### src/rtl/inst_mem_ctrl.sv
// Instruction memory with a clear/load/run controller: sweeps the array to zero,
// accepts a program over a valid/ready stream, then serves registered fetches.
module inst_mem_ctrl #(
  parameter int INST_SIZE = 16,
  parameter int PC_SIZE   = 13,
  parameter int DEPTH     = 24
) (
  input  logic                 clk,
  input  logic                 rst,
  input  logic                 load_start,
  input  logic                 load_valid,
  input  logic [INST_SIZE-1:0] load_data,
  input  logic                 load_last,
  output logic                 load_ready,
  output logic [PC_SIZE:0]     load_count,
  output logic                 load_ovf,
  output logic                 mem_ready,
  input  logic                 fetch_en,
  input  logic [PC_SIZE-1:0]   instr_mem_addr,
  output logic [INST_SIZE-1:0] instr,
  output logic                 instr_valid,
  output logic                 addr_err
);

  localparam int AW = (DEPTH > 1) ? $clog2(DEPTH) : 1;
  localparam logic [PC_SIZE:0] DEPTH_W = (PC_SIZE+1)'(DEPTH);
  localparam logic [PC_SIZE:0] LAST_W  = (PC_SIZE+1)'(DEPTH - 1);

  localparam logic [1:0] S_CLEAR = 2'd0;
  localparam logic [1:0] S_LOAD  = 2'd1;
  localparam logic [1:0] S_RUN   = 2'd2;

  logic [1:0]           state_q, state_d;
  logic [PC_SIZE:0]     sweep_q, sweep_d;
  logic [PC_SIZE:0]     ptr_q, ptr_d;
  logic                 ovf_q, ovf_d;
  logic [INST_SIZE-1:0] instr_q, instr_d;
  logic                 valid_q, valid_d;
  logic                 err_q, err_d;

  logic [INST_SIZE-1:0] mem_q [DEPTH];
  logic                 we;
  logic [AW-1:0]        waddr;
  logic [INST_SIZE-1:0] wdata;
  logic                 in_range;

  assign in_range = {1'b0, instr_mem_addr} < DEPTH_W;

  always_comb begin
    state_d = state_q;
    sweep_d = sweep_q;
    ptr_d   = ptr_q;
    ovf_d   = ovf_q;
    instr_d = instr_q;
    valid_d = 1'b0;
    err_d   = err_q;
    we      = 1'b0;
    waddr   = sweep_q[AW-1:0];
    wdata   = '0;
    case (state_q)
      S_CLEAR: begin
        we    = 1'b1;
        waddr = sweep_q[AW-1:0];
        if (sweep_q == LAST_W) begin
          state_d = S_LOAD;
          sweep_d = '0;
        end else begin
          sweep_d = sweep_q + 1'b1;
        end
      end
      S_LOAD: begin
        if (load_valid) begin
          // A full array still accepts beats so the stream can reach its last flag.
          if (ptr_q == DEPTH_W) begin
            ovf_d = 1'b1;
          end else begin
            we    = 1'b1;
            waddr = ptr_q[AW-1:0];
            wdata = load_data;
            ptr_d = ptr_q + 1'b1;
          end
          if (load_last) state_d = S_RUN;
        end
      end
      S_RUN: begin
        if (fetch_en) begin
          valid_d = 1'b1;
          err_d   = ~in_range;
          instr_d = in_range ? mem_q[instr_mem_addr[AW-1:0]] : '0;
        end
        if (load_start) begin
          state_d = S_CLEAR;
          sweep_d = '0;
          ptr_d   = '0;
          ovf_d   = 1'b0;
        end
      end
      default: state_d = S_CLEAR;
    endcase
  end

  always_ff @(posedge clk or negedge rst) begin
    if (!rst) begin
      state_q <= S_CLEAR;
      sweep_q <= '0;
      ptr_q   <= '0;
      ovf_q   <= 1'b0;
      instr_q <= '0;
      valid_q <= 1'b0;
      err_q   <= 1'b0;
    end else begin
      state_q <= state_d;
      sweep_q <= sweep_d;
      ptr_q   <= ptr_d;
      ovf_q   <= ovf_d;
      instr_q <= instr_d;
      valid_q <= valid_d;
      err_q   <= err_d;
    end
  end

  // Array has no reset; the CLEAR sweep is its only initialisation.
  always_ff @(posedge clk) begin
    if (we) mem_q[waddr] <= wdata;
  end

  assign load_ready  = (state_q == S_LOAD);
  assign mem_ready   = (state_q == S_RUN);
  assign load_count  = ptr_q;
  assign load_ovf    = ovf_q;
  assign instr       = instr_q;
  assign instr_valid = valid_q;
  assign addr_err    = err_q;

endmodule

### config.mk
export PLATFORM = ihp-sg13g2
export DESIGN_NAME = inst_mem_ctrl
export DESIGN_NICKNAME = d
export VERILOG_FILES = /design/src/rtl/inst_mem_ctrl.sv
export SDC_FILE = /design/constraint.sdc
export NUM_CORES = 1
export LEC_CHECK = 0
export BUFFER_PORTS_ARGS = -buffer_cell sg13g2_buf_4
export CAP_MARGIN = 25
export CORE_ASPECT_RATIO = 1.25
export CORE_MARGIN = 20
export CORE_UTILIZATION = 55
export CTS_CLUSTER_DIAMETER = 50
export DETAILED_ROUTE_END_ITERATION = 16
export PLACE_DENSITY = 0.78
export SLEW_MARGIN = 25
export SYNTH_ARGS = -nofsm -noshare
export SYNTH_HDL_FRONTEND = slang
export SYNTH_SLANG_ARGS = --single-unit
### constraint.sdc
create_clock -name clk -period 1.6 [get_ports clk]
set_input_delay 0.24 -clock clk [delete_from_list [all_inputs] [get_ports clk]]
set_output_delay 0.24 -clock clk [all_outputs]
set_load 0.02 [all_outputs]
Yosys cells after proc, flatten, opt, wreduce, memory -nomap -nowiden
Memory sizes are Yosys's and may differ from the RTL's. Index checks and enable logic that the tools add are counted.

Add/sub/neg operators: 2. Magnitude comparators: 1. Equality and inequality tests: 10. Muxes and demuxes: 29. Bitwise logic cells: 1. Reduce and logical (&&, ||, !) cells: 8.

Operator list (count): $mux 16 (4); $mux 14 (4); $pmux 14 s2 (2); $add 14x1->14 const B (2); $eq 14x5->1 const B (2); $mux 5 (3); $lt 13x5->1 const B (1); $reduce_and 4->1 (3); $ne 2x2->1 const B (5); $mux 1 (9); $mux 2 (4); $pmux 2 s3 (1); $pmux 1 s2 (2); $reduce_and 2->1 (2); $reduce_bool 2->1 (2); $eq 2x1->1 const B (1); $eq 2x2->1 const B (1); $logic_not 2->1 (1); $ne 2x1->1 const B (1); $not 1->1 (1).

Register bits after elaboration: 49. Bits in writable memories: 384. Input bits: 35. Word-level logic and storage cells: 59. Memories kept: 1.

Memories: mem_q (words 24, bits a word 16, rd ports 1, clocked after Yosys merged registers in 0, wr ports 1, RTL line 41) `logic [INST_SIZE-1:0] mem_q [DEPTH];`.

Longest topological paths before layout
Gate-level depths: netlist of run 1.

Word-level depth: 6. Mapped depth: 13.

Worst setup path after synthesis of run 1
OpenSTA, ideal clock, no wires.

Kind: reg2reg. Start point: register ptr_q[9], in the netlist load_count[9]. End point: memory mem_q[6][10]. Setup time: 118 ps. Arrival: 1501 ps. Data required time: 1482 ps. Setup slack: -19 ps. Stages on the path, launching flop included: 12. Buffers on the path: 5. Cells stage by stage: dfrbpq_1 > buf_16 > nor4_2 > nand4_1 > buf_4 > a221oi_1 > buf_2 > o21ai_1 > or2_2 > buf_16 > buf_16 > mux2_1.

Word-level cells in the longest chain between the ends: 6. Elaborated cells on any way between the ends: 12. Those cells by class: eq/ne: 1; mux: 11.

Ends and longest elaborated chain: from (decl) (RTL line 35) `logic [PC_SIZE:0] ptr_q, ptr_d;`; from (signal assigned) (RTL line 114) `ptr_q <= ptr_d;`; $eq 14x5->1 (*) (RTL line 74) `if (ptr_q == DEPTH_W) begin`; $mux 1 (RTL line 74); $mux 1 (RTL line 72) `if (load_valid) begin`; $pmux 1 s2 (RTL line 60) `case (state_q)`; $mux 1 (RTL line 124) `if (we) mem_q[waddr] <= wdata;`; $mux 1 (implied by the code) (RTL line 124); to (decl) (RTL line 41).

Mark *: on every way between the ends. The rest lies on a longest branch, timed or not.

Worst setup path in the final report of run 1
Start point: register ptr_q[8], in the netlist load_count[8]. End point: memory mem_q[6][7].

Same word-level chain as after synthesis.

==> flow_summary.json, run 1 <==
{
  "worstRegToRegCells": 9,
  "antenna_cells": 0,
  "setup_slack_ns": -0.1211,
  "seq_power_share": 0.555,
  "ir_drop_uv": 7889,
  "grt_pass1_wl_um": 106800,
  "clkLatencyLatePin_ns": 0.31,
  "worstPathRequired_ns": 1.79,
  "switching_share": 0.1416,
  "rsz0062_at_grt": "yes",
  "r2r-end": "mem_q[6][7]",
  "status": "finished, violations left",
  "syn_area_per_cell_um2": 25.83,
  "grt_pass1_vias": 14010,
  "cts_max_path_buffers": 3,
  "finalPower_mw": 26.40,
  "synth-seq-cells": 433,
  "wl_um": 71640,
  "fin_hold_ws_ns": 0.1604,
  "multi_input_area_um2": 14300,
  "dp_slack_ns": -0.1676,
  "final_antenna_net_count": 0,
  "seq_area_um2": 21220,
  "setup_viol": 268,
  "fin_cells": 2143,
  "h-tree-depth": 4,
  "syn_to_final_growth_pct": 27.55,
  "num_tap_cells": 0,
  "power.density_nw_per_um2": 548.9,
  "fin_util": 0.7162,
  "fp.dieH_um": 332.7,
  "first_iter_violations": 883,
  "yosysWarningCount": 1,
  "grt_overflow_total": 0,
  "whs_path_depth": 3,
  "grt_usage": 0.1002,
  "arrival_ns": 1.91,
  "final_nets": 2160,
  "syn-cell-area_um2": 37710,
  "p_int_mw": 22.66,
  "place_congestion": 0.5140,
  "combPwrFrac": 0.023,
  "grt_max_degree": 17,
  "min_period_ns": 1.721,
  "initial_core_util": 0.5615,
  "die_area_um2": 91230,
  "drv_fanout": 1,
  "n_fill_cell": 2506,
  "r2r_slack_ns": -0.12,
  "avgRoutedWirePerCell_um": 33.43,
  "route.metal3.wl_um": 28130,
  "wl_metal2_um": 40970,
  "core_um2": 67150,
  "yosysUniqueCellTypes": 37,
  "vias_per_cell": 6.197,
  "hpwl_um": 51680,
  "cts.sinks": 433,
  "finalInstanceArea_um2": 48090,
  "final-hold-violation-count": 0,
  "worst_pin_slew_ns": 0.3954,
  "p_sw_mw": 3.739,
  "ys_seq_area_frac": 0.5626,
  "critPathCaptureType": "register",
  "place_inst": 2015,
  "path_class": "register to register",
  "row_count": 76,
  "drive_above_1_share": 0.1843,
  "firstDrtPassIters": 5,
  "fmax_mhz": 581.0,
  "cts_root_buf": "buf_16",
  "vias": 13280,
  "cts_hold_buf": 0,
  "hold_end": "state_q[1]",
  "violations": "fanout limit, setup timing",
  "drv_cap": 0,
  "ios": 70,
  "cp_max_fo": 8,
  "cts_tree": "built",
  "place_area_um2": 42990,
  "rr_startpoint": "load_count[8]",
  "setup_tns_ns": -15.21,
  "slew_headroom": 0.8423,
  "dr_wl_metal4_um": 2509,
  "worst_setup_path_start_kind": "register",
  "skew_ns": 0.008517,
  "drc": 0,
  "p_leak_nw": 1649,
  "min_from": "load_last",
  "antenna_found_initial": 0,
  "die_w_um": 274.2,
  "path_clk_slew_ns": 0.02,
  "port_buffers": 69,
  "drv_slew": 0,
  "period_share": 1.076,
  "clkPwrFrac": 0.422,
  "syn_inst": 1460,
  "cts_buffers": 76,
  "hp-class": "input port to register"
}
state kept, by name, indices dropped and copies added, names as in the netlist:
signal and flops:
mem_q 384, instr 16, load_count 14, sweep_q 14, state_q 2, addr_err 1, instr_valid 1, load_ovf 1
how the worst max path moves through the flow:
stage,from,end
after global routing,load_count[8],mem_q[22][9]
after global placement,load_count[8],mem_q[11][8]
after detailed placement,load_count[8],mem_q[11][12]
after floorplan,load_count[0],mem_q[6][10]
after CTS,load_count[6],mem_q[6][10]
final,load_count[8],mem_q[6][7]
area by class of cell:
class	instances	share of cell area
inverter	19	0.002150
tie	384	0.05795
multi-input combinational	826	0.2974
timing repair buffer	385	0.1200
clock inverter	9	0.001358
clock buffer	87	0.07979
sequential	433	0.4413
cell usage after synthesis (all sizes together):
master / n / area (µm²)
a21o: 5 / 63.50
a21oi: 26 / 235.9
a221oi: 3 / 43.55
a22oi: 57 / 618.4
and2: 30 / 272.2
and3: 3 / 38.10
and4: 4 / 58.06
buf: 181 / 2194
dfrbpq: 433 / 21210
inv: 19 / 103.4
mux2: 409 / 7423
mux4: 96 / 3658
nand2: 40 / 297.6
nand2b: 33 / 310.3
nand3: 15 / 136.1
nand3b: 1 / 12.70
nand4: 7 / 76.20
nor2: 31 / 228.6
nor2b: 8 / 79.83
nor3: 10 / 90.72
nor4: 11 / 152.4
o21ai: 25 / 226.8
or2: 2 / 19.96
tiehi: 1 / 7.258
xnor2: 4 / 58.06
xor2: 6 / 87.09
per-layer routing:
layer / track usage / part of all wire / vias up
Metal1: - / - / 6701
Metal2: 0.2701 / 0.57 / 6294
Metal3: 0.1405 / 0.39 / 281
Metal4: 0.004727 / 0.035 / 5
Metal5: 0 / 0.00040 / -
power groups by stage:
stage                     clock network, mW  logic, mW  registers (mW)
after floorplan                           0      0.436            14.8
after global placement                    0      0.583            14.8
after detailed placement                  0      0.585            14.8
after CTS                              11.2      0.588            14.6
after global routing                   11.6      0.651            14.6
final                                  11.1      0.614            14.6
critical path, stage by stage, from the launching register on:
cell and delay (ns):
dfrbpq_1 0.18, nor4_2 0.21, nand4_1 0.18, buf_2 0.14
a221oi_1 0.20, o21ai_1 0.11, buf_4 0.11, or2_2 0.21
buf_8 0.13, mux2_1 0.14
layout by cell type (no fill, tap or decap), types with 3 or more instances in the layout:
| cell | count |
|---|---|
| dfrbpq_1 | 426 |
| mux2_1 | 408 |
| tiehi | 384 |
| buf_1 | 136 |
| buf_4 | 100 |
| buf_16 | 99 |
| buf_8 | 99 |
| mux4_1 | 96 |
| a22oi_1 | 57 |
| buf_2 | 38 |
| nand2_1 | 28 |
| nand2b_1 | 27 |
| nor2_1 | 27 |
| o21ai_1 | 25 |
| inv_1 | 23 |
| a21oi_1 | 23 |
| and2_1 | 17 |
| nand3_1 | 15 |
| and2_2 | 13 |
| nand2_2 | 12 |
| nor3_1 | 9 |
| nor4_1 | 8 |
| nand4_1 | 7 |
| dfrbpq_2 | 7 |
| nor2b_1 | 6 |
| nand2b_2 | 6 |
| xor2_1 | 6 |
| a21o_1 | 5 |
| and4_1 | 4 |
| nor2_2 | 4 |
| xnor2_1 | 4 |
| nor4_2 | 3 |
| a221oi_1 | 3 |
| a21oi_2 | 3 |
| inv_2 | 3 |
logic make-up after synthesis:
family,synth area share
mux,0.2939
xor+xnor,0.003850
other cells,0.0001925
compound gates,0.03151
buf+inv,0.06092
flops,0.5626
simple gates,0.04702
what timing repair did:
action,4_1_cts,5_1_grt
resized for setup,52,81
setup buffers,17,21
hold endpoints to repair,0,0
pin swaps,17,21
setup endpoints to repair,287,389
(Power assumes the default switching activity.)
==> run 2: changes to the inputs <==
--- a/config.mk
+++ b/config.mk
@@ -10,9 +10,9 @@
 export CORE_ASPECT_RATIO = 1.25
 export CORE_MARGIN = 20
 export CORE_UTILIZATION = 55
-export CTS_CLUSTER_DIAMETER = 50
+export CTS_CLUSTER_DIAMETER = 120
 export DETAILED_ROUTE_END_ITERATION = 16
-export PLACE_DENSITY = 0.78
+export PLACE_DENSITY_LB_ADDON = 0.2
 export SLEW_MARGIN = 25
 export SYNTH_ARGS = -nofsm -noshare
 export SYNTH_HDL_FRONTEND = slang
==> run 2 against run 1 <==
  * The flow finishes with violations (setup timing)
  * Largest power group unchanged
  * Sequential share of layout area increased by 0.89 points
  * Clock power decreased by 18%
  * Non-clock buffer count increased by 5
  * Die area unchanged
  * Design area decreased by 2.0%
  * Fmax increased by 3.7%
  * First-iteration DRC count decreased by 30%
  * Critical endpoint is now mem_q[6][10]
  * Hold slack improved by 0.0085 ns
  * Routed wire length decreased by 3.2%
  * Clock-buffer cell count decreased by 21
==> flow_summary.json, run 2 (synthesized netlist as in run 1, its figures left out) <==
{
  "status": "finished, violations left",
  "violations": "setup timing",
  "clkLatencyLatePin_ns": 0.28,
  "cts_max_path_buffers": 3,
  "rsz0062_at_grt": "yes",
  "core_um2": 67150,
  "path_class": "register to register",
  "fp.dieH_um": 332.7,
  "r2r_slack_ns": -0.06,
  "worstPathRequired_ns": 1.76,
  "die_w_um": 274.2,
  "n_fill_cell": 2703,
  "port_buffers": 69,
  "grt_pass1_wl_um": 103800,
  "first_iter_violations": 622,
  "critPathBufInv": 3,
  "avgRoutedWirePerCell_um": 32.72,
  "r2r-end": "mem_q[6][10]",
  "dp_slack_ns": -0.1551,
  "ir_drop_uv": 12500,
  "path_depth": 9,
  "path_clk_slew_ns": 0.02,
  "syn_to_final_growth_pct": 25.02,
  "whs_path_depth": 3,
  "cts_tree": "built",
  "hp-class": "input port to register",
  "antenna_found_initial": 0,
  "die_area_um2": 91230,
  "setup_slack_ns": -0.05902,
  "cts_root_buf": "buf_16",
  "cts_hold_buf": 0,
  "fin_util": 0.7019,
  "drv_cap": 0,
  "cts_buffers": 64,
  "drv_slew": 0,
  "crit_chain": "nor4_2, nand4_1, buf_2, a221oi_1, o21ai_1, buf_2, or2_2, buf_8, mux2_1",
  "drv_fanout": 0,
  "h-tree-depth": 3,
  "num_tap_cells": 0,
  "slew_headroom": 0.8854,
  "cp_max_fo": 8,
  "cp_slowest_cell": "a221oi_1",
  "place_congestion": 0.5151,
  "worst_setup_path_start_kind": "register",
  "mostFrequentLayoutCells": "dfrbpq_1, mux2_1, tiehi",
  "rr_startpoint": "load_count[9]",
  "min_from": "fetch_en",
  "drc": 0,
  "worst_pin_slew_ns": 0.2872,
  "initial_core_util": 0.5615,
  "row_count": 76,
  "ios": 70,
  "grt_overflow_total": 0,
  "power.density_nw_per_um2": 517.4,
  "final-hold-violation-count": 0,
  "grt_max_degree": 9,
  "drive_above_1_share": 0.1741,
  "worstRegToRegCells": 9,
  "vias_per_cell": 6.079,
  "setup_viol": 157,
  "firstDrtPassIters": 5,
  "place_inst": 2017,
  "grt_usage": 0.09743,
  "setup_tns_ns": -3.554,
  "cts.sinks": 433,
  "hpwl_um": 51960,
  "wl_um": 69330,
  "min_period_ns": 1.659,
  "largest_register_ffs": 384,
  "p_leak_nw": 1658,
  "finalPower_mw": 24.39,
  "antenna_cells": 0,
  "grt_pass1_vias": 13630,
  "largest-register": "mem_q",
  "fmax_mhz": 602.8,
  "fin_cells": 2119,
  "cp_top_family": "simple AND/OR/NAND/NOR gates",
  "final_antenna_net_count": 0,
  "final_common_cell": "dfrbpq_1",
  "period_share": 1.037,
  "vias": 12880,
  "cp_common_cell": "buf_2",
  "arrival_ns": 1.82,
  "max_stage_delay_ns": 0.22,
  "hold_end": "instr_valid",
  "skew_ns": 0.005416,
  "critPathCaptureType": "register",
  "final_nets": 2153
}
run 2: cell types whose count changed in the layout (fill, tap and decap cells not counted), moves of 7 or more:
cell    before  now
buf_2       38   61
buf_16      99   83
buf_1      136  127
buf_4      100   93
buf_8       99   92
run 2: worst max path at each step:
| stage | from | to |
|---|---|---|
| floorplan | load_count[0] | mem_q[6][10] |
| global placement | load_count[8] | mem_q[20][10] |
| detailed placement | load_count[8] | mem_q[20][10] |
| CTS | load_count[9] | mem_q[6][10] |
| global route | load_count[9] | mem_q[6][10] |
| finish | load_count[9] | mem_q[6][10] |
run 2: layout make-up:
| type | count | area, µm² | share of cell area |
|---|---|---|---|
| flip-flops and latches | 433 | 21220 | 0.4502 |
| multi-input cells | 826 | 14260 | 0.3025 |
| repair buffers | 390 | 5766 | 0.1223 |
| clock buffers | 66 | 2994 | 0.06351 |
| tie cells | 384 | 2787 | 0.05912 |
| inverters | 19 | 105.2 | 0.002232 |
| clock inverters | 1 | 5.443 | 0.0001155 |
run 2: timing repair:
action                     4_1_cts  5_1_grt
setup buffers                   18       18
hold endpoints to repair         0        0
gates resized for setup         41       63
setup endpoints to repair      254      398
pin swaps                       13       12
run 2: layer usage:
metal / routed length, µm / up-vias / GRT usage
Metal5: 12 / - / 0
Metal4: 1455 / 2 / 0.001357
Metal3: 28450 / 210 / 0.1453
Metal2: 39420 / 5973 / 0.2547
Metal1: - / 6696 / -
run 2: where the power goes:
part | switching (mW) | internal (mW)
logic | 0.280 | 0.333
registers | 0 | 14.6
clock network | 3.15 | 5.99
total | 3.43 | 21.0
run 2: metrics by stage:
step           instance area (µm²)  hold WS [ns]
6_report                     47140        0.1689
2_1_floorplan                40490        0.2836
4_1_cts                      46410        0.1260
5_1_grt                      47140        0.1271
3_3_place_gp                 42980        0.2780
3_5_place_dp                 42980        0.2821
run 2: worst min-delay path, cell delays in order:
cell,delay [ns]
buf_4,0.05
nand2_1,0.05
inv_2,0.06
==> run 3: changes to the inputs <==
--- a/config.mk
+++ b/config.mk
@@ -5,7 +5,7 @@
 export SDC_FILE = /design/constraint.sdc
 export NUM_CORES = 1
 export LEC_CHECK = 0
-export BUFFER_PORTS_ARGS = -buffer_cell sg13g2_buf_4
+export BUFFER_PORTS_ARGS = -buffer_cell sg13g2_buf_2
 export CAP_MARGIN = 25
 export CORE_ASPECT_RATIO = 1.25
 export CORE_MARGIN = 20
==> constraint.sdc (replaced) <==
create_clock -name clk -period 1.35 [get_ports clk]
set_input_delay 0.2025 -clock clk [delete_from_list [all_inputs] [get_ports clk]]
set_output_delay 0.2025 -clock clk [all_outputs]
set_load 0.02 [all_outputs]
==> run 3 against run 2 <==
  * The flow still finishes with violations (setup timing)
  * Combinational power is 19% higher
  * Cell count is 3.1% higher
  * Total power grew 18%
  * Critical endpoint is now mem_q[6][8]
  * Highest routed layer unchanged
==> flow_summary.json, run 3 (synthesized netlist as in run 1, its figures left out) <==
{
  "worst_pin_slew_ns": 0.2546,
  "drive_above_1_share": 0.1955,
  "fmax_mhz": 594.1,
  "ir_drop_uv": 18110,
  "fin_util": 0.7224,
  "antenna_found_initial": 0,
  "max_stage_delay_ns": 0.20,
  "fin_hold_ws_ns": 0.1427,
  "ios": 70,
  "largest-register": "mem_q",
  "row_count": 76,
  "drv_slew": 0,
  "rsz0062_at_grt": "yes",
  "cp_common_cell": "buf_4",
  "cts_max_path_buffers": 3,
  "port_buffers": 69,
  "period_share": 1.247,
  "grt_pass1_wl_um": 98890,
  "n_fill_cell": 2592,
  "num_tap_cells": 0,
  "first_iter_violations": 518,
  "path_clk_slew_ns": 0.02,
  "wl_um": 65540,
  "cp_max_fo": 8,
  "status": "finished, violations left",
  "slew_headroom": 0.8985,
  "r2r-end": "mem_q[6][8]",
  "final_common_cell": "dfrbpq_1",
  "syn_to_final_growth_pct": 28.66,
  "fp.dieH_um": 332.7,
  "initial_core_util": 0.5615,
  "path_class": "register to register",
  "finalPower_mw": 28.85,
  "drv_cap": 0,
  "hp-class": "input port to register",
  "place_area_um2": 43790,
  "grt-busiest-layer": "Metal2",
  "cp_top_family": "simple AND/OR/NAND/NOR gates",
  "worstPathRequired_ns": 1.51,
  "cts_root_buf": "buf_16",
  "route.metal3.wl_um": 27620,
  "place_congestion": 0.4984,
  "vias_per_cell": 5.884,
  "finalInstanceArea_um2": 48510,
  "grt_usage": 0.09098,
  "largest_register_ffs": 384,
  "violations": "setup timing",
  "worst_setup_path_start_kind": "register",
  "path_depth": 9,
  "min_from": "load_last",
  "avgRoutedWirePerCell_um": 30.01,
  "core_um2": 67150,
  "min_period_ns": 1.683,
  "final-hold-violation-count": 0,
  "place_inst": 2063,
  "dr_wl_metal4_um": 1643,
  "h-tree-depth": 3,
  "worstRegToRegCells": 9,
  "cts_buffers": 64,
  "final_nets": 2218,
  "die_area_um2": 91230,
  "setup_slack_ns": -0.3332,
  "grt_pass1_vias": 13700,
  "cp-startpoint": "load_count[2]",
  "arrival_ns": 1.84,
  "cts.sinks": 433,
  "grt_max_degree": 9,
  "metal2_usage": 0.2290,
  "crit_chain": "nor4_2, nand4_1, buf_4, a221oi_1, o21ai_1, buf_4, or2_2, buf_8, mux2_1",
  "r2r_slack_ns": -0.33,
  "drc": 0,
  "hpwl_um": 49520,
  "critPathCaptureType": "register",
  "drv_fanout": 0,
  "dp_slack_ns": -0.3283,
  "firstDrtPassIters": 5,
  "antenna_cells": 0,
  "setup_viol": 384,
  "final_antenna_net_count": 0,
  "p_leak_nw": 1614,
  "setup_tns_ns": -91.66,
  "rr_startpoint": "load_count[2]",
  "power.density_nw_per_um2": 594.8,
  "vias": 12850,
  "critPathBufInv": 3,
  "cts_tree": "built",
  "die_w_um": 274.2,
  "grt_overflow_total": 0,
  "metal3_usage": 0.1417,
  "clkLatencyLatePin_ns": 0.28,
  "fin_cells": 2184,
  "wl_metal2_um": 36270,
  "mostFrequentLayoutCells": "dfrbpq_1, mux2_1, tiehi",
  "endpoint": "mem_q[6][8]",
  "skew_ns": 0.005373,
  "metal4_usage": 0.002480,
  "cp_slowest_cell": "a221oi_1"
}
-- run 3: cell count changes in the layout (fill, tap and decap cells not counted), moves of 16 or more --
cell	change
buf_1	+31
buf_16	+16
buf_8	+39
buf_4	-77
buf_2	+56
-- run 3: worst register-to-register path: cells and delay by family, from the launching register on --
family	cells	stage delay, ns
AO/OA/AOI/OAI	2	0.33
buffers and inverters	3	0.37
flip-flops	1	0.18
multiplexers	1	0.14
AND/OR/NAND/NOR	3	0.55
-- run 3: area by class of cell --
class                   instances  area, µm²  area share
clock inverters                 1      5.443   0.0001122
tie cells                     384       2787     0.05745
flip-flops and latches        433      21230      0.4376
clock buffers                  66       2994     0.06171
multi-input cells             826      14360      0.2961
repair buffers                455       7027      0.1449
inverters                      19      107.1    0.002207
-- run 3: layer usage --
metal,share of wire,vias up
Metal5,0.000061,-
Metal4,0.025,2
Metal3,0.42,212
Metal2,0.55,5811
Metal1,-,6825
-- run 3: timing repair --
item,4_1_cts,5_1_grt
gates resized for setup,36,125
pin swaps,15,40
hold buffers,0,0
setup buffers,19,42
endpoints found under the setup margin,402,415
-- run 3: how the worst min path moves through the flow --
| stage | slack (ns) | cells past startpoint | endpoint |
|---|---|---|---|
| after floorplan | 0.28 | 2 | sweep_q[5] |
| after global placement | 0.28 | 2 | addr_err |
| after detailed placement | 0.29 | 2 | load_ovf |
| after CTS | 0.10 | 3 | state_q[1] |
| after global routing | 0.11 | 3 | state_q[1] |
| final | 0.14 | 3 | state_q[1] |
-- run 3: power breakdown --
group          internal, mW  switching [mW]
Combinational         0.400           0.328
Sequential             17.3               0
Clock                  7.10            3.67
